<file path="src/rtl/mul_stream_core.sv">
// Signed 32x32 iterative shift-add multiplier that streams its 64-bit product out LSB byte first.
// One job per rising edge of start_calc; core_busy holds off the loader until the last byte is taken.
module mul_stream_core #(
  parameter int DATA_W = 32,
  parameter int BYTE_W = 8
) (
  input  logic              clk,
  input  logic              rst_n,
  input  logic              ena,
  input  logic [DATA_W-1:0] a0,
  input  logic [DATA_W-1:0] a1,
  input  logic              start_calc,
  output logic              core_busy,
  output logic [BYTE_W-1:0] out_byte,
  output logic              out_valid,
  output logic              out_last,
  input  logic              out_ready,
  output logic [1:0]        dbg_state
);

  localparam int PROD_W = 2 * DATA_W;
  localparam int NBYTES = PROD_W / BYTE_W;
  localparam int CNT_W  = $clog2(DATA_W);
  localparam int BEAT_W = $clog2(NBYTES);
  localparam logic [CNT_W-1:0]  CNT_LAST  = CNT_W'(DATA_W - 1);
  localparam logic [BEAT_W-1:0] BEAT_LAST = BEAT_W'(NBYTES - 1);

  // Output handshake: a beat transfers on a rising clk edge where
  // ena & out_valid & out_ready; while not transferred, out_byte/out_last hold.
  typedef enum logic [1:0] {S_IDLE, S_MUL, S_FIX, S_OUT} state_t;

  state_t              r_state;
  state_t              w_state_nxt;
  logic                r_start_d;
  logic                r_busy;
  logic                r_neg;
  logic [DATA_W-1:0]   r_mcand;
  logic [DATA_W-1:0]   r_mplier;
  logic [PROD_W-1:0]   r_acc;
  logic [CNT_W-1:0]    r_cnt;
  logic [BEAT_W-1:0]   r_beat;

  logic                w_start_edge;
  logic                w_accept;
  logic                w_beat_last;
  logic [DATA_W-1:0]   w_abs_a0;
  logic [DATA_W-1:0]   w_abs_a1;
  logic [PROD_W-1:0]   w_addend;

  assign w_start_edge = start_calc & ~r_start_d;
  assign w_accept     = ena & (r_state == S_OUT) & out_ready;
  assign w_beat_last  = (r_beat == BEAT_LAST);
  // Negating the most negative value wraps to itself, which is the correct unsigned magnitude.
  assign w_abs_a0     = a0[DATA_W-1] ? (-a0) : a0;
  assign w_abs_a1     = a1[DATA_W-1] ? (-a1) : a1;
  assign w_addend     = {{DATA_W{1'b0}}, r_mcand} << r_cnt;

  always_ff @(posedge clk or negedge rst_n) begin
    if (!rst_n) begin
      r_state <= S_IDLE;
    end else if (ena) begin
      r_state <= w_state_nxt;
    end
  end

  always_comb begin
    w_state_nxt = r_state;
    case (r_state)
      S_IDLE:  if (w_start_edge) w_state_nxt = S_MUL;
      S_MUL:   if (r_cnt == CNT_LAST) w_state_nxt = S_FIX;
      S_FIX:   w_state_nxt = S_OUT;
      S_OUT:   if (out_ready && w_beat_last) w_state_nxt = S_IDLE;
      default: w_state_nxt = S_IDLE;
    endcase
  end

  always_ff @(posedge clk or negedge rst_n) begin
    if (!rst_n) begin
      r_start_d <= 1'b0;
      r_busy    <= 1'b0;
      r_neg     <= 1'b0;
      r_mcand   <= '0;
      r_mplier  <= '0;
      r_acc     <= '0;
      r_cnt     <= '0;
      r_beat    <= '0;
    end else if (ena) begin
      r_start_d <= start_calc;
      case (r_state)
        S_IDLE: begin
          if (w_start_edge) begin
            r_mcand  <= w_abs_a0;
            r_mplier <= w_abs_a1;
            r_neg    <= a0[DATA_W-1] ^ a1[DATA_W-1];
            r_acc    <= '0;
            r_cnt    <= '0;
            r_busy   <= 1'b1;
          end
        end
        S_MUL: begin
          if (r_mplier[0]) r_acc <= r_acc + w_addend;
          r_mplier <= r_mplier >> 1;
          r_cnt    <= r_cnt + CNT_W'(1);
        end
        S_FIX: begin
          if (r_neg) r_acc <= -r_acc;
          r_beat <= '0;
        end
        S_OUT: begin
          if (out_ready) begin
            r_beat <= r_beat + BEAT_W'(1);
            if (w_beat_last) r_busy <= 1'b0;
          end
        end
        default: ;
      endcase
    end
  end

  assign core_busy = r_busy;
  assign out_valid = (r_state == S_OUT);
  assign out_last  = out_valid & w_beat_last;
  assign out_byte  = out_valid ? r_acc[int'(r_beat)*BYTE_W +: BYTE_W] : '0;
  assign dbg_state = r_state;

  // w_accept documents the transfer condition; the OUT branch above applies it under ena.
  logic w_unused;
  assign w_unused = w_accept;

endmodule

</file>
<file path="config.mk">
export PLATFORM = asap7
export DESIGN_NAME = mul_stream_core
export DESIGN_NICKNAME = d
export VERILOG_FILES = /design/src/rtl/mul_stream_core.sv
export SDC_FILE = /design/constraint.sdc
export NUM_CORES = 1
export LEC_CHECK = 0
export BUFFER_PORTS_ARGS = -buffer_cell BUFx4_ASAP7_75t_R
export CAP_MARGIN = 15
export CORE_ASPECT_RATIO = 1.2
export CORE_UTILIZATION = 65
export CORNER = BC
export CTS_BUF_LIST = BUFx4_ASAP7_75t_R BUFx8_ASAP7_75t_R
export CTS_CLUSTER_DIAMETER = 8
export DETAILED_ROUTE_END_ITERATION = 8
export PLACE_DENSITY = 0.95
export SLEW_MARGIN = 20
export SYNTH_ARGS = -nofsm -noshare
export SYNTH_HDL_FRONTEND = slang
export SYNTH_SLANG_ARGS = --single-unit
</file>
<file path="constraint.sdc">
# times in ps, capacitances in fF
create_clock -name clk -period 690 [get_ports clk]
set_clock_uncertainty 20 [all_clocks]
set_input_delay 138 -clock clk [delete_from_list [all_inputs] [get_ports clk]]
set_output_delay 138 -clock clk [all_outputs]
set_load 5 [all_outputs]
</file>
==> metrics.yaml, run 1 <==
worst_setup_path:
  r2r_slack_ps: 68
  r2r_cells: 15
  crit_arrival_ps: 639
  worstPathMaxFanout: 49
  critical_path_class: "reg -> reg"
  r2r_start: "r_cnt[3]$_DFFE_PN0P_"
  r2r_end: "r_acc[58]$_DFFE_PN0P_"
  worstSetupStartpointType: "flip-flop"
  worstSetupEndpointType: "flip-flop"
  crit_required_ps: 707
route:
  wl_per_cell_um: 3.15
  wl_um: 8620
  wl_m2_um: 2100
  final_antenna_net_count: 0
  via_per_inst: 10.1
  via_count: 27500
  drc: 0
  top_layer_used: "M7"
  dr_wl_m4_um: 1560
  wl_m3_um: 4280
  dr.pass1.iters: 5
  first_iter_violations: 1030
floorplanning:
  coreArea_um2: 450
  die_y_um: 25.3
  die_x_um: 21.4
  initial_core_util_pct: 65.5
  dieArea_um2: 543
  rows: 86
  io_pins: 82
synthesis:
  seq_area_frac_synth_pct: 18.1
  synthCells: 2459
  yosys_warnings: 1
  synth_cell_type_count: 51
  dominantRegCellSynth: "DFFASRHQNx1"
  avgSynthCellArea_um2: 0.120
  async_flop_share_pct: 100
  synth_area_um2: 295
  ys_seq_elements: 141
place:
  io_buffers: 81
  dpl.hpwl_um: 6680
  gp_congestion: 0.723
min_path:
  hp-start: "r_mplier[21]$_DFFE_PN0P_"
  whs_endpoint: "r_mplier[21]$_DFFE_PN0P_"
  hp-class: "reg -> reg"
  hold_depth: 1
finish:
  final_cell_mix: "AO21x1, OA21x2, NAND2x1, AND2x2, INVx1"
  num-nets-final: 2620
  final_common_cell: "AO21x1"
  fin_util_pct: 68.6
  drive_gt1_share_pct: 37.2
  areaGrowthSynthToFinish_pct: 4.69
  antenna_cells: 0
power:
  peakVddDrop_mv: 4.74
  p_leak_uw: 0.204
  finalPower_uw: 4150
  p_per_area_nw_per_um2: 13400
timing:
  hold_viol: 0
  timing.hold.ws_ps: 17.9
  finalCritPeriodShare_pct: 90.1
  slew_violations: 0
  fin_crit_ps: 622
  setup_viol: 0
  worst-slew-pin-transition_ps: 255
  setup_tns_ps: 0
  maxSlewHeadroom_pct: 20.3
  fmax_mhz: 1610
  grt_setup_unrepaired: "no"
run_status:
  status: "complete, no violations"
clocking:
  clockRootBuffer: "BUFx8"
  path_clk_slew_ps: 16
  htree_levels: 4
  post_cts_resized: 0
  cts_tree: "done"
  cts_buffers: 17
  ctsHoldBuffers: 0
  cts_setup_buffers: 0
  cts_buffer_depth: 2
  cts_sinks: 141
  clk_latency_ps: 59
global_route:
  grt_overflow: 0
  grt_usage_pct: 18.6
  grt_pass1_wl_um: 12800
  grt_max_degree: 80
  first_global_vias: 23900
job:
  maxCapViolCount: 0
## layout make-up
class / instances / area, um^2
clock inverters: 13 / 1.69
flip-flops and latches: 141 / 53.5
multi-input cells: 1997 / 222
inverters: 150 / 6.58
clock buffers: 18 / 3.15
well taps: 172 / 5.02
tie cells: 141 / 6.17
fillers: 2005 / 141
repair buffers: 102 / 10.3
## critical path, cell delays in order, from the launching register on
cell	delay, ps
DFFASRHQNx1	40
BUFx3	44
INVx1	87
OA211x2	67
OR3x1	31
NAND3x1	25
NAND2x1	23
AND5x1	29
AO221x1	29
OA211x2	32
OR4x1	32
AND2x2	20
AO21x1	31
AO221x1	31
XOR2x2	25
AO221x1	20
## sequential cells by signal, summed over array words and instances (netlist names)
register and flops:
r_acc 64, r_mcand 32, r_mplier 32, r_cnt 5, r_beat 3, dbg_state 2
core_busy 1, r_neg 1, r_start_d 1
## report_power, final
part           internal [uW]  total [uW]  switching [uW]
Sequential               403         607             203
Combinational           1490        3260            1780
Clock                    132         276             144
## cells by family after synthesis
family,Yosys count,synth area share [%]
fa+ha+maj,41,1.85
simple gates,860,27.6
other cells,1,0.0148
buf+inv,320,6.45
flops,141,18.1
compound gates,932,37.0
xor+xnor,164,8.92
## Yosys cell counts, types with 26 or more instances
library cell	instances	area, um^2
AND2x2	154	13.5
AND3x1	146	12.8
AND4x1	59	6.02
AND5x1	30	3.50
AO21x1	218	19.1
AO221x1	39	5.69
AO22x1	26	3.41
AO32x1	62	7.23
AOI21x1	56	6.53
BUFx2	168	12.2
DFFASRHQNx1	141	53.5
INVx1	149	6.52
MAJx2	40	5.25
NAND2x1	159	13.9
NOR2x1	42	3.67
NOR3x1	29	4.65
OA211x2	144	16.8
OA21x2	175	17.9
OAI21x1	83	9.68
OR2x2	45	3.94
OR3x1	130	11.4
XNOR2x2	126	20.2
XOR2x2	37	5.93
## through the flow
| step | setup WS [ps] | area (um^2) | cells |
|---|---|---|---|
| floorplan | 127 | 301 | 2599 |
| global placement | 96.3 | 304 | 2703 |
| detailed placement | 91.3 | 304 | 2703 |
| CTS | 91.3 | 309 | 2734 |
| global route | 62.6 | 309 | 2734 |
| finish | 68.2 | 309 | 2734 |
## how the worst max path moves through the flow
stage / start / endpoint / slack (ps) / cells past startpoint
after CTS: r_cnt[3]$_DFFE_PN0P_ / r_acc[58]$_DFFE_PN0P_ / 91 / 15
after floorplan: a0[4] / r_mcand[31]$_DFFE_PN0P_ / 127 / 13
after detailed placement: a0[3] / r_mcand[29]$_DFFE_PN0P_ / 91 / 15
after global routing: r_cnt[3]$_DFFE_PN0P_ / r_acc[58]$_DFFE_PN0P_ / 63 / 15
after global placement: a0[3] / r_mcand[31]$_DFFE_PN0P_ / 96 / 14
final: r_cnt[3]$_DFFE_PN0P_ / r_acc[58]$_DFFE_PN0P_ / 68 / 15
## per-layer routing
layer  up-vias  global-route usage [%]
M7           -                   0.401
M6          12                   0.209
M5          37                    8.40
M4         600                    6.20
M3        3583                    39.0
M2       14000                    36.6
M1        9289                       -
Power figures use the tool's default switching activity.
==> run 2, diff against run 1 <==
--- a/config.mk
+++ b/config.mk
@@ -7,8 +7,10 @@
 export LEC_CHECK = 0
 export BUFFER_PORTS_ARGS = -buffer_cell BUFx4_ASAP7_75t_R
 export CAP_MARGIN = 15
+export CELL_PAD_IN_SITES_DETAIL_PLACEMENT = 1
+export CELL_PAD_IN_SITES_GLOBAL_PLACEMENT = 1
 export CORE_ASPECT_RATIO = 1.2
-export CORE_UTILIZATION = 65
+export CORE_UTILIZATION = 51
 export CORNER = BC
 export CTS_BUF_LIST = BUFx4_ASAP7_75t_R BUFx8_ASAP7_75t_R
 export CTS_CLUSTER_DIAMETER = 8
==> run 2 against run 1 <==
Non-clock buffer count increased by 3. Sequential power increased by 0.7%. Sequential cell count stayed put. Routed wire length increased by 18%. Utilization down 14 points. Global-route usage is 1.2 points lower. Combinational power increased by 2%. Die area is 25% higher. Worst hold slack improved by 0.18 ps. Fmax is 5.9% higher. Sequential share of layout area is 0.17 points lower. Critical path type unchanged.
==> metrics.yaml, run 2 (synthesis results as in run 1) <==
route:
  via_count: 27900
  dr_wl_m4_um: 1480
  dr.pass1.iters: 5
  wl_um: 10200
  first_iter_violations: 852
  wl_m2_um: 2780
  drc: 0
  wl_m3_um: 5320
  via_per_inst: 10.1
  final_antenna_net_count: 0
  wl_per_cell_um: 3.68
place:
  io_buffers: 81
  dpl.hpwl_um: 7610
  gp_congestion: 0.664
worst_setup_path:
  critical_path_class: "reg -> reg"
  worstPathMaxFanout: 26
  critical-path-max-stage-delay_ps: 102
  path_cells: "BUFx3 -> AND3x1 -> OA211x2 -> AND2x2 -> FAx1 -> INVx1 -> AO32x1 -> OAI22x1 -> OA31x2 -> NOR3x1 -> OA211x2 -> OR4x1 -> AND2x2 -> AO21x1 -> AO221x1 -> XOR2x2 -> AO221x1"
  worstSetupEndpointType: "flip-flop"
  crit_required_ps: 708
  worstSetupStartpointType: "flip-flop"
  crit_family: "compound AO/OA/AOI/OAI gates"
  critPathSlowestCell: "DFFASRHQNx1"
  r2r_slack_ps: 103
  crit_arrival_ps: 605
  cp_num_buf_inv: 2
floorplanning:
  initial_core_util_pct: 51.4
  die_x_um: 24.0
  rows: 97
  io_pins: 82
  dieArea_um2: 679
  die_y_um: 28.3
  coreArea_um2: 574
clocking:
  path_clk_slew_ps: 16
  htree_levels: 4
  cts_buffer_depth: 2
  cts_setup_buffers: 0
  clockRootBuffer: "BUFx8"
  ctsHoldBuffers: 0
  clk_latency_ps: 60
  cts_tree: "done"
  cts_buffers: 17
  post_cts_resized: 0
  cts_sinks: 141
min_path:
  hp-class: "reg -> reg"
timing:
  hold_viol: 0
  maxSlewHeadroom_pct: 28.7
  finalCritPeriodShare_pct: 85.1
  setup_tns_ps: 0
  worst-slew-pin-transition_ps: 228
  fmax_mhz: 1700
  grt_setup_unrepaired: "no"
  slew_violations: 0
  fin_crit_ps: 587
  setup_viol: 0
  timing.hold.ws_ps: 18.1
finish:
  drive_gt1_share_pct: 37.3
  final_cell_mix: "AO21x1, OA21x2, NAND2x1, AND2x2, INVx1"
  top_regs: "r_acc (64), r_mcand (32), r_mplier (32)"
  antenna_cells: 0
  areaGrowthSynthToFinish_pct: 5.71
  final_common_cell: "AO21x1"
  largest_reg_flops: 64
  num-nets-final: 2623
  fillers: 4029
  largest_register: "r_acc"
global_route:
  first_global_vias: 25000
  grt_max_degree: 82
  grt_pass1_wl_um: 14700
  grt_overflow: 0
  grt_usage_pct: 17.4
power:
  p_per_area_nw_per_um2: 13600
  peakVddDrop_mv: 4.60
  p_leak_uw: 0.204
run_status:
  status: "complete, no violations"
job:
  maxCapViolCount: 0
[run 2: worst paths after layout]
kind                                          startpoint                       end  cells after the start
worst max-delay path                r_cnt[1]$_DFFE_PN0P_     r_acc[58]$_DFFE_PN0P_                     17
worst min-delay path            r_mplier[14]$_DFFE_PN0P_  r_mplier[14]$_DFFE_PN0P_                      1
worst max register to register      r_cnt[1]$_DFFE_PN0P_     r_acc[58]$_DFFE_PN0P_                     17
worst min register to register  r_mplier[14]$_DFFE_PN0P_  r_mplier[14]$_DFFE_PN0P_                      1
max in group asynchronous                          rst_n   r_mcand[14]$_DFFE_PN0P_                      2
min in group asynchronous                          rst_n     r_beat[1]$_DFFE_PN0P_                      1
[run 2: area by class of cell]
class,instances,area (um^2),area share (%)
flip-flops and latches,141,53.5,17.1
clock inverters,15,3.69,1.18
inverters,150,6.58,2.11
repair buffers,105,10.8,3.47
multi-input cells,1997,222,71.3
clock buffers,17,2.97,0.954
well taps,194,5.66,1.81
tie cells,141,6.17,1.98
[run 2: worst reg2reg max path, stage delays in order (launching register included)]
cell         delay, ps
DFFASRHQNx1        102
BUFx3               45
AND3x1              20
OA211x2             39
AND2x2              22
FAx1                27
INVx1               15
AO32x1              25
OAI22x1             16
OA31x2              33
NOR3x1              14
OA211x2             26
OR4x1               31
AND2x2              21
AO21x1              34
AO221x1             34
XOR2x2              25
AO221x1             20
[run 2: stage by stage]
stage,setup slack [ps],util [%],total power [uW],std cells,area (um^2)
2_1_floorplan,127,-,3380,2599,301
3_3_place_gp,96.2,53.1,3760,2727,305
3_5_place_dp,89.6,53.1,3830,2727,305
4_1_cts,115,54.2,4140,2759,311
5_1_grt,95.9,54.3,4300,2760,312
6_report,103,54.3,4240,2760,312
[run 2: report_power, final]
group	internal, uW	switching (uW)	leakage [uW]	total (uW)
registers	403	208	0.0153	611
logic	1500	1840	0.185	3330
clock network	131	164	0.00396	295
[run 2: routing by layer]
layer  vias up  track usage, %  share of wire, %
M1        9297               -                 -
M2       15200            33.7                27
M3        2928            38.7                52
M4         423            5.21                15
M5           5            6.61               5.7
M6           2               0             0.020
M7           -               0             0.049
==> run 3, diff against run 2 <==
--- a/config.mk
+++ b/config.mk
@@ -10,11 +10,13 @@
 export CELL_PAD_IN_SITES_DETAIL_PLACEMENT = 1
 export CELL_PAD_IN_SITES_GLOBAL_PLACEMENT = 1
 export CORE_ASPECT_RATIO = 1.2
+export CORE_MARGIN = 1
 export CORE_UTILIZATION = 51
 export CORNER = BC
 export CTS_BUF_LIST = BUFx4_ASAP7_75t_R BUFx8_ASAP7_75t_R
 export CTS_CLUSTER_DIAMETER = 8
 export DETAILED_ROUTE_END_ITERATION = 8
+export GPL_TIMING_DRIVEN = 0
 export PLACE_DENSITY = 0.95
 export SLEW_MARGIN = 20
 export SYNTH_ARGS = -nofsm -noshare
==> constraint.sdc (replaced) <==
# times in ps, capacitances in fF
create_clock -name clk -period 650 [get_ports clk]
set_clock_uncertainty 20 [all_clocks]
set_input_delay 130 -clock clk [delete_from_list [all_inputs] [get_ports clk]]
set_output_delay 130 -clock clk [all_outputs]
set_load 5 [all_outputs]
==> run 3 against run 2 <==
Clock-buffer cell count unchanged. Sequential power shrank 10%. First-iteration DRC count rose by 7.9%. Global-route usage rose by 1.8 points. Sequential share of layout area is 0.49 points lower. Critical path type unchanged. Critical endpoint unchanged. Largest power group unchanged.
==> metrics.yaml, run 3 (synthesis results as in run 1) <==
run_status:
  status: "complete, no violations"
floorplanning:
  rows: 97
  dieArea_um2: 679
  coreArea_um2: 574
  initial_core_util_pct: 51.4
  die_y_um: 28.3
  io_pins: 82
  die_x_um: 24.0
finish:
  antenna_cells: 0
  num-nets-final: 2769
  top_regs: "r_acc (64), r_mcand (32), r_mplier (32)"
  largest_register: "r_acc"
  areaGrowthSynthToFinish_pct: 8.82
  instances_no_fill: 2905
  final_cell_mix: "AO21x1, OA21x2, BUFx2, NAND2x1, AND2x2"
  largest_reg_flops: 64
  final_common_cell: "AO21x1"
  design_area_um2: 321
  drive_gt1_share_pct: 40.7
worst_setup_path:
  crit_path_start: "r_cnt[0]$_DFFE_PN0P_"
  critical_path_class: "reg -> reg"
  worstSetupEndpointType: "flip-flop"
  crit_arrival_ps: 612
  crit_required_ps: 670
  r2r_start: "r_cnt[0]$_DFFE_PN0P_"
  r2r_slack_ps: 58
  worstPathMaxFanout: 10
  worstSetupStartpointType: "flip-flop"
route:
  via_count: 29400
  wl_um: 11200
  final_antenna_net_count: 0
  via_per_inst: 10.1
  dr.pass1.iters: 5
  wl_per_cell_um: 3.87
  first_iter_violations: 919
  drc: 0
timing:
  finalCritPeriodShare_pct: 91.1
  setup_viol: 0
  fmax_mhz: 1690
  slew_violations: 0
  hold_viol: 0
  setup_tns_ps: 0
  maxSlewHeadroom_pct: 56.4
  grt_setup_unrepaired: "no"
  setup_ws_ps: 57.8
  fin_crit_ps: 592
  worst-slew-pin-transition_ps: 139
global_route:
  first_global_vias: 26100
  grt_overflow: 0
  grt_max_degree: 62
  grt_usage_pct: 19.2
  grt_pass1_wl_um: 15900
place:
  placed_cells: 2874
  dp_slack_ps: 51.5
  placed_cell_area_um2: 315
  dpl.hpwl_um: 9160
  io_buffers: 79
  gp_congestion: 0.760
clocking:
  cts_buffers: 17
  path_clk_slew_ps: 15
  clk_latency_ps: 61
  cts_setup_buffers: 0
  cts_tree: "done"
  ctsHoldBuffers: 0
  clockRootBuffer: "BUFx8"
  cts_sinks: 141
  cts_buffer_depth: 2
  htree_levels: 4
  post_cts_resized: 0
min_path:
  hp-class: "reg -> reg"
  hp-start: "r_mplier[9]$_DFFE_PN0P_"
power:
  peakVddDrop_mv: 4.13
  p_per_area_nw_per_um2: 14400
  p_leak_uw: 0.213
job:
  maxCapViolCount: 0
[run 3: changes by cell type in the layout (fill, tap and decap cells not counted), sizes merged]
cell     change
BUF        +146
CKINVDC      -5
INV          +4
[run 3: critical path, stage by stage, from the launching register on]
cell and delay [ps]:
DFFASRHQNx1 39, BUFx2 25, BUFx2 31, BUFx2 30
BUFx2 38, AND4x1 24, NAND3x1 14, INVx1 14
FAx1 26, INVx1 14, AO32x1 24, OAI22x1 15
OA31x2 33, NOR3x1 14, OA211x2 28, OR4x1 34
AND2x2 21, AO21x1 34, AO221x1 33, XOR2x2 25
AO221x1 23
[run 3: area by class of cell]
cell class | count | area, um^2
clock inverters | 14 | 2.57
flip-flops and latches | 141 | 53.5
repair buffers | 81 | 8.70
plain buffers | 170 | 12.4
clock buffers | 17 | 2.97
tie cells | 141 | 6.17
inverters | 150 | 6.58
fillers | 4260 | 253
multi-input cells | 1997 | 222
well taps | 194 | 5.66
[run 3: final timing paths]
check | end | cells past startpoint
max in group asynchronous | r_mcand[13]$_DFFE_PN0P_ | 2
max | r_acc[58]$_DFFE_PN0P_ | 20
max reg2reg | r_acc[58]$_DFFE_PN0P_ | 20
min in group asynchronous | r_acc[61]$_DFFE_PN0P_ | 1
min | r_mplier[9]$_DFFE_PN0P_ | 1
min reg2reg | r_mplier[9]$_DFFE_PN0P_ | 1
[run 3: stage by stage]
step	total power [uW]	hold slack, ps	utilization, %
after CTS	4500	18.2	55.9
after global placement	4110	17.4	54.8
after floorplan	3580	16.3	-
final	4610	18.2	55.9
after detailed placement	4190	18.2	54.9
after global routing	4650	19.1	55.9
[run 3: routing by layer]
layer  vias to the layer above  wire length (um)  GRT usage [%]
M5                          28              1000           10.3
M7                           -                79           1.18
M3                        3523              5670           42.2
M1                        9587                 -              -
M2                       15500              2860           35.2
M4                         738              1620           5.16
M6                          16                11         0.0181
[run 3: where the power goes]
group	leakage [uW]	switching (uW)	total, uW	internal (uW)
Combinational	0.194	2130	3760	1630
Sequential	0.0153	120	547	428
Clock	0.00380	164	301	137
Total	0.213	2420	4610	2190
